===== src/rtl/uart_rx_fifo_if.sv =====
// CPU-side bus of the UART receiver: FIFO pop, error clear and status/data readback.
// master = CPU peripheral logic, slave = uart_rx_fifo.
interface uart_rx_fifo_if;
  logic       rd_en;
  logic       err_clr;
  logic [7:0] rx_data;
  logic       rx_empty;
  logic       rx_full;
  logic       frame_err;
  logic       overrun;

  modport master (
    output rd_en, err_clr,
    input  rx_data, rx_empty, rx_full, frame_err, overrun
  );

  modport slave (
    input  rd_en, err_clr,
    output rx_data, rx_empty, rx_full, frame_err, overrun
  );
endinterface


===== src/rtl/uart_rx_fifo.sv =====
// 8N1 UART receiver with a first-word-fall-through receive FIFO and sticky
// framing/overrun error flags.
module uart_rx_fifo #(
  parameter int unsigned CLKS_PER_BIT = 2604,
  parameter int unsigned FIFO_DEPTH   = 4
) (
  input  logic          clk,
  input  logic          reset,
  input  logic          uart_rx,
  uart_rx_fifo_if.slave bus
);

  localparam int unsigned CntW = $clog2(CLKS_PER_BIT);
  localparam int unsigned PtrW = $clog2(FIFO_DEPTH);
  localparam logic [CntW-1:0] CntHalf  = CntW'(CLKS_PER_BIT / 2 - 1);
  localparam logic [CntW-1:0] CntFull  = CntW'(CLKS_PER_BIT - 1);
  localparam logic [PtrW:0]   CountMax = (PtrW + 1)'(FIFO_DEPTH);

  typedef enum logic [2:0] {StIdle, StStart, StData, StStop, StBreak} state_e;

  state_e          state_q, state_d;
  logic [CntW-1:0] cnt_q, cnt_d;
  logic [2:0]      bidx_q, bidx_d;
  logic [7:0]      shift_q, shift_d;
  logic            rx_meta_q, rxs_q;
  logic            push, pop, can_accept;
  logic            frame_set, overrun_set;
  logic            frame_err_q, overrun_q;

  logic [7:0]      mem_q [FIFO_DEPTH];
  logic [PtrW-1:0] wr_ptr_q, rd_ptr_q;
  logic [PtrW:0]   count_q, count_d;
  logic [7:0]      last_q;

  // Two-flop synchroniser; resets to the idle-high line level.
  always_ff @(posedge clk or negedge reset) begin
    if (!reset) begin
      rx_meta_q <= 1'b1;
      rxs_q     <= 1'b1;
    end else begin
      rx_meta_q <= uart_rx;
      rxs_q     <= rx_meta_q;
    end
  end

  always_ff @(posedge clk or negedge reset) begin
    if (!reset) begin
      state_q <= StIdle;
      cnt_q   <= '0;
      bidx_q  <= '0;
      shift_q <= '0;
    end else begin
      state_q <= state_d;
      cnt_q   <= cnt_d;
      bidx_q  <= bidx_d;
      shift_q <= shift_d;
    end
  end

  always_comb begin
    state_d     = state_q;
    cnt_d       = cnt_q + 1'b1;
    bidx_d      = bidx_q;
    shift_d     = shift_q;
    push        = 1'b0;
    frame_set   = 1'b0;
    overrun_set = 1'b0;
    unique case (state_q)
      StIdle: begin
        cnt_d = '0;
        if (!rxs_q) state_d = StStart;
      end
      StStart: begin
        if (cnt_q == CntHalf) begin
          cnt_d   = '0;
          bidx_d  = '0;
          state_d = rxs_q ? StIdle : StData;
        end
      end
      StData: begin
        if (cnt_q == CntFull) begin
          cnt_d           = '0;
          shift_d[bidx_q] = rxs_q;
          bidx_d          = bidx_q + 3'd1;
          if (bidx_q == 3'd7) state_d = StStop;
        end
      end
      StStop: begin
        if (cnt_q == CntFull) begin
          cnt_d = '0;
          if (rxs_q) begin
            if (can_accept) push = 1'b1;
            else            overrun_set = 1'b1;
            state_d = StIdle;
          end else begin
            frame_set = 1'b1;
            state_d   = StBreak;
          end
        end
      end
      StBreak: begin
        // Hold off until the line returns high so a stuck-low line cannot retrigger.
        cnt_d = '0;
        if (rxs_q) state_d = StIdle;
      end
      default: begin
        state_d = StIdle;
        cnt_d   = '0;
      end
    endcase
  end

  assign pop        = bus.rd_en && (count_q != '0);
  assign can_accept = (count_q != CountMax) || pop;

  always_comb begin
    count_d = count_q;
    unique case ({push, pop})
      2'b10:   count_d = count_q + 1'b1;
      2'b01:   count_d = count_q - 1'b1;
      default: count_d = count_q;
    endcase
  end

  always_ff @(posedge clk) begin
    if (push) mem_q[wr_ptr_q] <= shift_q;
  end

  always_ff @(posedge clk or negedge reset) begin
    if (!reset) begin
      wr_ptr_q <= '0;
      rd_ptr_q <= '0;
      count_q  <= '0;
      last_q   <= '0;
    end else begin
      count_q <= count_d;
      if (push) wr_ptr_q <= wr_ptr_q + 1'b1;
      if (pop) begin
        rd_ptr_q <= rd_ptr_q + 1'b1;
        last_q   <= mem_q[rd_ptr_q];
      end
    end
  end

  // Set wins over a same-cycle clear.
  always_ff @(posedge clk or negedge reset) begin
    if (!reset) begin
      frame_err_q <= 1'b0;
      overrun_q   <= 1'b0;
    end else begin
      frame_err_q <= frame_set | (frame_err_q & ~bus.err_clr);
      overrun_q   <= overrun_set | (overrun_q & ~bus.err_clr);
    end
  end

  // When empty, keep showing the most recently popped byte.
  assign bus.rx_data   = (count_q == '0) ? last_q : mem_q[rd_ptr_q];
  assign bus.rx_empty  = (count_q == '0);
  assign bus.rx_full   = (count_q == CountMax);
  assign bus.frame_err = frame_err_q;
  assign bus.overrun   = overrun_q;

endmodule

===== src/flat_wrapper.sv =====
// flat-port wrapper written by rule: the top's interface ports become plain ports
module uart_rx_fifo_flat 
#(
  parameter int unsigned CLKS_PER_BIT = 2604,
  parameter int unsigned FIFO_DEPTH   = 4
)
  (clk, reset, uart_rx, bus_rd_en, bus_err_clr, bus_rx_data, bus_rx_empty, bus_rx_full, bus_frame_err, bus_overrun);
  uart_rx_fifo_if bus_i ();
  input  logic clk;
  input  logic reset;
  input  logic uart_rx;
  input wire logic [$bits(bus_i.rd_en)-1:0] bus_rd_en;
  input wire logic [$bits(bus_i.err_clr)-1:0] bus_err_clr;
  output wire logic [$bits(bus_i.rx_data)-1:0] bus_rx_data;
  output wire logic [$bits(bus_i.rx_empty)-1:0] bus_rx_empty;
  output wire logic [$bits(bus_i.rx_full)-1:0] bus_rx_full;
  output wire logic [$bits(bus_i.frame_err)-1:0] bus_frame_err;
  output wire logic [$bits(bus_i.overrun)-1:0] bus_overrun;
  assign bus_i.rd_en = bus_rd_en;
  assign bus_i.err_clr = bus_err_clr;
  assign bus_rx_data = bus_i.rx_data;
  assign bus_rx_empty = bus_i.rx_empty;
  assign bus_rx_full = bus_i.rx_full;
  assign bus_frame_err = bus_i.frame_err;
  assign bus_overrun = bus_i.overrun;
  uart_rx_fifo #(.CLKS_PER_BIT(CLKS_PER_BIT), .FIFO_DEPTH(FIFO_DEPTH)) u_core (.clk(clk), .reset(reset), .uart_rx(uart_rx), .bus(bus_i));
endmodule

===== config.mk =====
export PLATFORM = ihp-sg13g2
export DESIGN_NAME = uart_rx_fifo_flat
export DESIGN_NICKNAME = d
export VERILOG_FILES = /design/src/rtl/uart_rx_fifo_if.sv /design/src/rtl/uart_rx_fifo.sv /design/src/flat_wrapper.sv
export SDC_FILE = /design/constraint.sdc
export NUM_CORES = 1
export LEC_CHECK = 0
export BUFFER_PORTS_ARGS = -buffer_cell sg13g2_buf_2
export CORE_ASPECT_RATIO = 0.9
export CORE_UTILIZATION = 55
export CTS_CLUSTER_DIAMETER = 80
export DETAILED_ROUTE_END_ITERATION = 10
export PLACE_DENSITY = 0.75
export REMOVE_ABC_BUFFERS = 1
export SKIP_CTS_REPAIR_TIMING = 1
export SLEW_MARGIN = 40
export SYNTH_ARGS = -nofsm -noshare
export SYNTH_HDL_FRONTEND = slang
export SYNTH_SLANG_ARGS = --single-unit

===== constraint.sdc =====
create_clock -name clk -period 1.6 [get_ports clk]
set_input_delay 0.16 -clock clk [delete_from_list [all_inputs] [get_ports clk]]
set_output_delay 0.16 -clock clk [all_outputs]
set_load 0.02 [all_outputs]

==> metrics, run 1 <==
CP Cell Sequence buf_2 > mux4_1 > mux2_1 > buf_2; Tightest Hold Check Type input port to asynchronous set/reset pin; Pwr Total 0.004764 W; GRT overflow 0; Core Rows 27; synthesized area per cell 22.85 µm²; Residual DRC 0; via/cell ratio 6.221; internal power 0.003938 W; sequential share of the synthesized area 0.5654; Setup WS pre-CTS 203.4 ps; Detailed Route WL 9.222 mm; # fillers 536; max_cap viols 0; synth-to-layout area growth 12.89%; Yosys top cell area share 0.5654; crit-path max FO 8; layout net count 375; share of cells above drive strength 1 0.1213; Slew @ Worst Pin 266.8 ps; Util after Layout 0.6379; CP most frequent cell buf_2; Detailed Route Iter0 Violations 103; buffer depth of the longest clock path 2; failing checks fanout limit; Tcrit/Tclk final 0.9146; post-synth top area cell dfrbpq_1; first-pass GRT wire length 15.06 mm; Syn. warnings 1; Synth area leaders dfrbpq_1 (57%), mux2_1 (17%), mux4_1 (4.6%); Tapcells 0; Max Fclk 683.3 MHz; top-count cell post-synth dfrbpq_1; most frequent cells after synthesis dfrbpq_1 (77), mux2_1 (61), nor2_1 (15), nand2_1 (14), nand3_1 (12); H-Tree Depth 4; static leakage 317.3 nW; Seq cells post-synth 77; diodes inserted 0; Die Wd 151.1 µm; sequential share of power 0.602; CTS root buf buf_4; DR WL/cell 24.86 µm; Metal2 GRT Util 0.1464; Mapped Area 6672 µm²; pins over their fanout limit 1; Synth Flop Type dfrbpq_1; latest clock arrival within the worst-skew pair 330 ps; Comb power frac 0.138; height of the die 139.5 µm; port bufs 16; worst relative slew slack 0.8936; CTS Buf Count 17; CP top delay family multiplexers; ANT nets after route 0; critical path class register to primary output; shortest period the worst path allows 1463 ps; unrepaired setup endpoints after global routing false; GR Util All Layers 0.06284; busiest layer in global routing Metal2; Critical Path Start Type register; Metal4 Use GR 0; Pwr per Cell Area 632.5 nW/µm²; gpl congestion 0.4614; via total after detailed routing 2308; Psw 0.0008259 W; Initial Utilization 0.5651; status finished with violations; clk slew on worst S/H paths 30 ps; switch share 0.1734; clock skew 4.069 ps; die area 21080 µm²; Final WS setup 136.6 ps; GR Layer Usage Metal3 0.1082; First-pass DRT Iterations 4; max incr delay on CP 300 ps; Placeable Area 11810 µm²; Clk network pwr share 0.259; peak supply drop 9.208 mV; initial antenna violation count 0; Setup crit end kind primary output; Critical Path RT 1440 ps; DP HPWL 6.886 mm; slowest library cell on the worst path mux4_1; vias in the first global route 2498; crit path DAT 1300 ps; Hold Vio Cnt, Final 0; CTS tree built; max-slew violations 0; largest net degree at the start of global routing 17; setup violators final 0; Mapped Cells 292; Buf+Inv Stages, Crit Path 2; CTS sink cnt 77; Yosys cell types 31; Boundary Pins 17
==> kinds of logic after synthesis <==
logic type      Yosys count  synth area share
buf+inv                  17           0.02149
simple gates             95            0.1392
other cells               1          0.001088
mux                      69            0.2116
compound gates           15           0.02202
xor+xnor                 18           0.03916
flops                    77            0.5654
==> routing by layer <==
metal | up-vias | routed length (µm) | share of wire
Metal3 | 25 | 4281 | 0.46
Metal4 | 0 | 101 | 0.011
Metal2 | 1048 | 4839 | 0.52
Metal5 | - | 0 | 0
Metal1 | 1235 | - | -
==> final timing paths <==
path,endpoint,slack (ps),from,cells past startpoint
max,bus_rx_data[1],140,u_core.rd_ptr_q[0],4
min,u_core.shift_q[2],50,reset,1
max reg2reg,u_core.mem_q[3][1],190,u_core.cnt_q[6],6
min reg2reg,u_core.rxs_q,190,u_core.rx_meta_q,0
max in group asynchronous,u_core.bus.overrun,1020,reset,3
min in group clk,u_core.bus.overrun,50,bus_err_clr,3
==> worst reg2reg max path: cells and delay by family, from the launching register on <==
kind	cells	stage delay, ps
multiplexers	1	180
flip-flops	1	200
buffers and inverters	1	200
AND/OR/NAND/NOR	4	720
==> power groups by stage <==
| stage | combinational, W | clock (W) | sequential [W] |
|---|---|---|---|
| floorplan | 0.000503 | 0 | 0.00290 |
| detailed placement | 0.000652 | 0 | 0.00289 |
| global placement | 0.000644 | 0 | 0.00288 |
| CTS | 0.000656 | 0.00126 | 0.00286 |
| finish | 0.000660 | 0.00124 | 0.00287 |
| global route | 0.000699 | 0.00134 | 0.00288 |
==> metrics by stage <==
stage                     hold slack [ps]  setup TNS (ps)  cell area [µm²]  instances
after detailed placement            184.2               0             7098        350
after CTS                          -78.40               0             7506        370
after global routing                35.32               0             7532        371
after floorplan                     183.6          -159.6             6786        312
after global placement              188.0               0             7098        350
final                               48.24               0             7532        371
==> area by class of cell <==
cell class	count	area, µm²	share of cell area
Clock buffer	17	391.9	0.05204
Clock inverter	3	16.33	0.002168
Inverter	6	32.66	0.004336
Multi-Input combinational cell	197	2756	0.3659
Sequential cell	77	3772	0.5008
Tie cell	32	232.2	0.03084
Timing Repair Buffer	39	330.2	0.04384
==> cells in the final DEF (no fill, tap or decap), drive strengths merged <==
cell | synthesis | routed
dfrbpq | 77 | 77
mux2 | 61 | 61
buf | 11 | 55
tiehi | 1 | 32
nor2 | 15 | 15
nand2 | 14 | 14
nand3 | 12 | 12
xnor2 | 10 | 10
inv | 6 | 9
nor3 | 9 | 9
mux4 | 8 | 8
and2 | 8 | 8
xor2 | 8 | 8
a21oi | 7 | 7
nand2b | 7 | 7
or2 | 5 | 5
nand4 | 5 | 5
and4 | 5 | 5
o21ai | 5 | 5
nor2b | 5 | 5
nand3b | 4 | 4
or4 | 2 | 2
nor4 | 2 | 2
and3 | 2 | 2
a21o | 1 | 1
a221oi | 1 | 1
a22oi | 1 | 1
dlygate4sd3 | 0 | 1
==> sequential cells by signal, indices dropped and copies added, names as in the netlist <==
signal and count:
u_core.bidx_q 3, u_core.bus.overrun 1, u_core.rd_ptr_q 2, u_core.cnt_q 12
u_core.shift_q 8, u_core.bus.frame_err 1, u_core.rxs_q 1, u_core.last_q 8
u_core.mem_q 32, u_core.wr_ptr_q 2, u_core.state_q 3, u_core.rx_meta_q 1
u_core.count_q 3
Note: power is estimated with default switching activity, not from simulation.
==> run 2, diff against run 1 <==
--- a/config.mk
+++ b/config.mk
@@ -10,7 +10,7 @@
 export CORE_UTILIZATION = 55
 export CTS_CLUSTER_DIAMETER = 80
 export DETAILED_ROUTE_END_ITERATION = 10
-export PLACE_DENSITY = 0.75
+export PLACE_DENSITY_LB_ADDON = 0.2
 export REMOVE_ABC_BUFFERS = 1
 export SKIP_CTS_REPAIR_TIMING = 1
 export SLEW_MARGIN = 40
==> run 2 against run 1 <==
Critical endpoint is now bus_rx_data[2]; the flow still finishes with violations (fanout limit); count of clock-buffer cells in the layout is the same; via count grew 1.0%; critical path depth is the same; wire length grew 3.8%.
==> metrics, run 2 (synthesis results as in run 1) <==
status finished with violations; failing checks fanout limit; Residual DRC 0 (unchanged); Hold Vio Cnt, Final 0 (unchanged); Metal4 Use GR 0 (unchanged); Critical Path RT 1440 ps (about the same); DP HPWL 7.106 mm (+3.2%); port bufs 16 (unchanged); Final WS setup 107.2 ps (-29.38 ps); count of non-filler cells in the finished layout 380 (+2.4%); vias in the first global route 2589 (+3.6%); fin area 7591 µm² (+0.80%); Boundary Pins 17 (unchanged); CTS tree built; Regs by FF count u_core.mem_q (32), u_core.cnt_q (12); Slew @ Worst Pin 466.5 ps (+199.7 ps); Post-DP Area 7165 µm² (+0.95%); Detailed Route WL 9.576 mm (+3.8%); layout net count 384 (+2.4%); clock skew 4.743 ps (+0.6738 ps); setup violators final 0 (unchanged); Setup WS pre-CTS 178.9 ps (-24.47 ps); GRT overflow 0 (unchanged); max incr delay on CP 300 ps (about the same); Metal2 GRT Util 0.1587 (+0.01234); CP Cell Sequence buf_2 > mux4_1 > mux2_1 > buf_2; Buf+Inv Stages, Crit Path 2 (unchanged); First-pass DRT Iterations 4 (unchanged); CTS root buf buf_4; die area 21080 µm² (unchanged); max_cap viols 0 (unchanged); max FFs per register 32 (unchanged); crit path DAT 1330 ps (+30 ps); first-pass GRT wire length 16.09 mm (+6.8%); buffer depth of the longest clock path 2 (unchanged); Tapcells 0 (unchanged); Die Wd 151.1 µm (unchanged); Detailed Route Iter0 Violations 145 (+41%); Tcrit/Tclk final 0.9330 (+0.01836); initial antenna violation count 0 (unchanged); Pwr Total 0.004770 W (+0.12%); worst r2r src u_core.cnt_q[6]; max-slew violations 0 (unchanged); H-Tree Depth 4 (unchanged); shortest period the worst path allows 1493 ps (+29.37 ps); Placeable Area 11810 µm² (unchanged); synth-to-layout area growth 13.79%; height of the die 139.5 µm (unchanged); most frequent cells in the layout dfrbpq_1 (77), mux2_1 (61), tiehi (32); worst hold margin 23.83 ps (-24.41 ps); via/cell ratio 6.134 (-1.4%); critical path class register to primary output; Hold Crit Depth 3; crit-path max FO 7 (-1); FF-to-FF setup slack 180 ps (about the same); Core Rows 27 (unchanged); slowest library cell on the worst path mux4_1; DR WL/cell 25.20 µm (+1.4%); gpl congestion 0.4539 (-1.6%); clk slew on worst S/H paths 30 ps (about the same); Setup crit end kind primary output; diodes inserted 0 (unchanged); CP most frequent cell buf_2; ANT nets after route 0 (unchanged); Initial Utilization 0.5651 (unchanged); most common cell after layout, fill and taps aside dfrbpq_1; Register-to-Register Path Depth 5 (-1); share of cells above drive strength 1 0.1184 (-0.002873); CTS Buf Count 17 (unchanged); pins over their fanout limit 1 (unchanged); dpl cells 359 (+2.6%); GR Layer Usage Metal3 0.1166 (+0.008392); CP top delay family multiplexers; busiest layer in global routing Metal2; unrepaired setup endpoints after global routing false; sink of the worst hold path u_core.bus.frame_err; static leakage 307.2 nW (-3.2%); Tightest Hold Check Type input port to register; Pwr per Cell Area 628.3 nW/µm² (-0.67%); hold_sp bus_err_clr; RR Endpoint u_core.mem_q[1][4]; CTS sink cnt 77 (unchanged); GR Util All Layers 0.06794 (+0.005094); Max Fclk 669.9 MHz (-2.0%); Biggest register u_core.mem_q; peak supply drop 6.272 mV (-32%); largest net degree at the start of global routing 17 (unchanged); Critical Path Start Type register; worst relative slew slack 0.8140 (-0.07962); latest clock arrival within the worst-skew pair 330 ps (about the same); via total after detailed routing 2331 (+1.0%)
[run 2: cell count changes in the layout (fill, tap and decap cells not counted)]
cell / change
nor3_2: -1
nor3_1: +1
buf_2: +1
buf_1: +8
[run 2: metal layers]
layer / routed length (µm) / share of wire
Metal2: 4997 / 0.52
Metal3: 4441 / 0.46
Metal4: 137 / 0.014
Metal5: 0 / 0
[run 2: report_power, final]
part / switching (W) / internal [W] / total (W)
logic: 0.000260 / 0.000435 / 0.000695
clock network: 0.000483 / 0.000758 / 0.00124
registers: 0.0000783 / 0.00276 / 0.00283
[run 2: worst reg2reg max path, stage by stage, from the launching register on]
cell,delay [ps]
dfrbpq_1,170
or2_1,150
nor4_2,170
and4_1,190
nand3b_1,400
mux2_1,230
[run 2: metrics by stage]
stage	TNS, ps	utilization
finish	0	0.6430
global route	0	0.6430
CTS	0	0.6415
detailed placement	0	0.6069
global placement	0	0.6069
floorplan	-159.6	-
[run 2: cell type report]
class | count | area [µm²]
clock buffer | 17 | 391.9
clock inverter | 3 | 16.33
fill | 559 | 4215
inverter | 6 | 32.66
multi-input combinational | 197 | 2749
sequential | 77 | 3772
tie | 32 | 232.2
timing repair buffer | 48 | 397.4
[run 2: how the worst max path moves through the flow]
stage / start / to / cells past startpoint
final: u_core.rd_ptr_q[0] / bus_rx_data[2] / 4
after global routing: u_core.rd_ptr_q[0] / bus_rx_data[2] / 4
after CTS: u_core.count_q[0] / bus_rx_data[2] / 4
after detailed placement: u_core.cnt_q[7] / u_core.mem_q[1][3] / 5
after global placement: u_core.cnt_q[0] / u_core.count_q[1] / 6
after floorplan: u_core.count_q[0] / u_core.count_q[2] / 5
==> run 3, diff against run 2 <==
--- a/config.mk
+++ b/config.mk
@@ -7,13 +7,13 @@
 export LEC_CHECK = 0
 export BUFFER_PORTS_ARGS = -buffer_cell sg13g2_buf_2
 export CORE_ASPECT_RATIO = 0.9
-export CORE_UTILIZATION = 55
+export CORE_UTILIZATION = 25
 export CTS_CLUSTER_DIAMETER = 80
 export DETAILED_ROUTE_END_ITERATION = 10
 export PLACE_DENSITY_LB_ADDON = 0.2
 export REMOVE_ABC_BUFFERS = 1
 export SKIP_CTS_REPAIR_TIMING = 1
-export SLEW_MARGIN = 40
+export SLEW_MARGIN = 20
 export SYNTH_ARGS = -nofsm -noshare
 export SYNTH_HDL_FRONTEND = slang
 export SYNTH_SLANG_ARGS = --single-unit
==> run 3 against run 2 <==
Combinational power down 6.5%; power up 19%; non-clock buffer count is 7 lower; sequential share of layout area is 2.0 points lower; largest cell class unchanged; register-to-register slack improved by 20 ps; cell count shrank 1.8%; largest power group unchanged; highest routed layer unchanged; clock skew up 1.6 ps; flip-flop and latch count unchanged; the flow still finishes with violations (fanout limit); global-route usage is 2.9 points lower; core utilization shrank 34 points.
==> metrics, run 3 (synthesis results as in run 1) <==
status finished with violations; failing checks fanout limit; via total after detailed routing 2292 (-1.7%); Core Rows 40 (+48%); static leakage 1172 nW (+280%); crit path DAT 1310 ps (-20 ps); Hold Vio Cnt, Final 0 (unchanged); largest net degree at the start of global routing 17 (unchanged); Pwr Total 0.005662 W (+19%); layout net count 377 (-1.8%); GR Util All Layers 0.03867 (-0.02926); # fillers 1706 (+210%); Die Wd 207.2 µm (+37%); Register-to-Register Path Depth 6 (+1); max_cap viols 0 (unchanged); Critical path destination bus_rx_data[1]; critical path class register to primary output; port bufs 16 (unchanged); CTS Buf Count 17 (unchanged); initial antenna violation count 0 (unchanged); CTS root buf buf_8; first-pass GRT wire length 17.09 mm (+6.2%); share of cells above drive strength 1 0.1260 (+0.007584); most frequent cells in the layout dfrbpq_1 (77), mux2_1 (61), tiehi (32); Max Fclk 678.8 MHz (+1.3%); pins over their fanout limit 1 (unchanged); setup violators final 0 (unchanged); Boundary Pins 17 (unchanged); CTS sink cnt 77 (unchanged); First-pass DRT Iterations 4 (unchanged); Pwr per Cell Area 716.6 nW/µm² (+14%); Critical Path RT 1440 ps (about the same); crit-path max FO 7 (unchanged); synth-to-layout area growth 18.44%; shortest period the worst path allows 1473 ps (-19.65 ps); most common cell after layout, fill and taps aside dfrbpq_1; Biggest register u_core.mem_q; Metal2 wire length 5.396 mm (+8.0%); Regs by FF count u_core.mem_q (32), u_core.cnt_q (12); gpl congestion 0.4478 (-1.3%); Tcrit/Tclk final 0.9207 (-0.01228); dpl cells 352 (-1.9%); H-Tree Depth 4 (unchanged); GRT overflow 0 (unchanged); buffer depth of the longest clock path 2 (unchanged); Placeable Area 25980 µm² (+120%); Critical Path Start Type register; Tapcells 0 (unchanged); max-slew violations 0 (unchanged); count of non-filler cells in the finished layout 373 (-1.8%); Slew @ Worst Pin 274.7 ps (-191.8 ps); Storage cell area 3772 µm² (unchanged); height of the die 190.0 µm (+36%); Final WS setup 126.9 ps (+19.65 ps); via/cell ratio 6.145 (+0.17%); unrepaired setup endpoints after global routing false; worst r2r src u_core.cnt_q[8]; Metal4 Wirelength 63 µm (-54%); DR WL/cell 28.01 µm (+11%); FF-to-FF setup slack 200 ps (+20 ps); die area 39360 µm² (+87%); Detailed Route Iter0 Violations 84 (-42%); worst hold margin 59.25 ps (+35.42 ps); Setup crit end kind primary output; area of the multi-input gates 2749 µm² (unchanged); vias in the first global route 2635 (+1.8%); DR WL Metal3 4.990 mm (+12%); Detailed Route WL 10.45 mm (+9.1%); max FFs per register 32 (unchanged); clock skew 6.365 ps (+1.622 ps); RR Endpoint u_core.mem_q[2][3]; Tightest Hold Check Type input port to register; CTS tree built; ANT nets after route 0 (unchanged); diodes inserted 0 (unchanged); DP HPWL 7.791 mm (+9.6%); clk slew on worst S/H paths 30 ps (about the same); Residual DRC 0 (unchanged); latest clock arrival within the worst-skew pair 290 ps (-40 ps); Initial Utilization 0.2568 (-0.3083); Setup WS pre-CTS 208.6 ps (+29.67 ps); worst relative slew slack 0.8905 (+0.07649); peak supply drop 5.848 mV (-6.8%); Worst Setup SP u_core.rd_ptr_q[0]; hold_sp bus_err_clr
run 3: worst min-delay path by stage:
stage                               to  slack [ps]  cells after the start
global route        u_core.bus.overrun          50                      3
finish              u_core.bus.overrun          60                      3
CTS                   u_core.rx_meta_q         -40                      2
floorplan                 u_core.rxs_q         180                      0
detailed placement        u_core.rxs_q         190                      0
global placement          u_core.rxs_q         190                      0
run 3: final cells by class:
| type | count | share of cell area |
|---|---|---|
| Clock inverter | 3 | 0.002067 |
| Timing Repair Buffer | 41 | 0.04432 |
| Multi-Input combinational cell | 197 | 0.3479 |
| Inverter | 6 | 0.004133 |
| Sequential cell | 77 | 0.4774 |
| Clock buffer | 17 | 0.09483 |
| Tie cell | 32 | 0.02939 |
run 3: stage by stage:
stage,utilization,TNS [ps],area (µm²)
2_1_floorplan,-,-159.6,6786
3_3_place_gp,0.2740,0,7118
3_5_place_dp,0.2740,0,7118
4_1_cts,0.3034,0,7884
5_1_grt,0.3041,0,7902
6_report,0.3041,0,7902
run 3: layer usage:
| layer | part of all wire | vias to the layer above | GRT usage |
|---|---|---|---|
| Metal5 | 0 | - | 0 |
| Metal4 | 0.0060 | 0 | 0 |
| Metal3 | 0.48 | 8 | 0.06642 |
| Metal2 | 0.52 | 1037 | 0.09022 |
| Metal1 | - | 1247 | - |
run 3: where the power goes:
| group | switching, W | internal (W) |
|---|---|---|
| sequential | 0.000113 | 0.00276 |
| combinational | 0.000227 | 0.000422 |
| clock | 0.000640 | 0.00150 |
| total | 0.000980 | 0.00468 |
run 3: critical path, cell delays in order (launching register included):
cell and delay [ps]:
dfrbpq_1 250, buf_2 230, mux4_1 310, mux2_1 130, buf_2 100
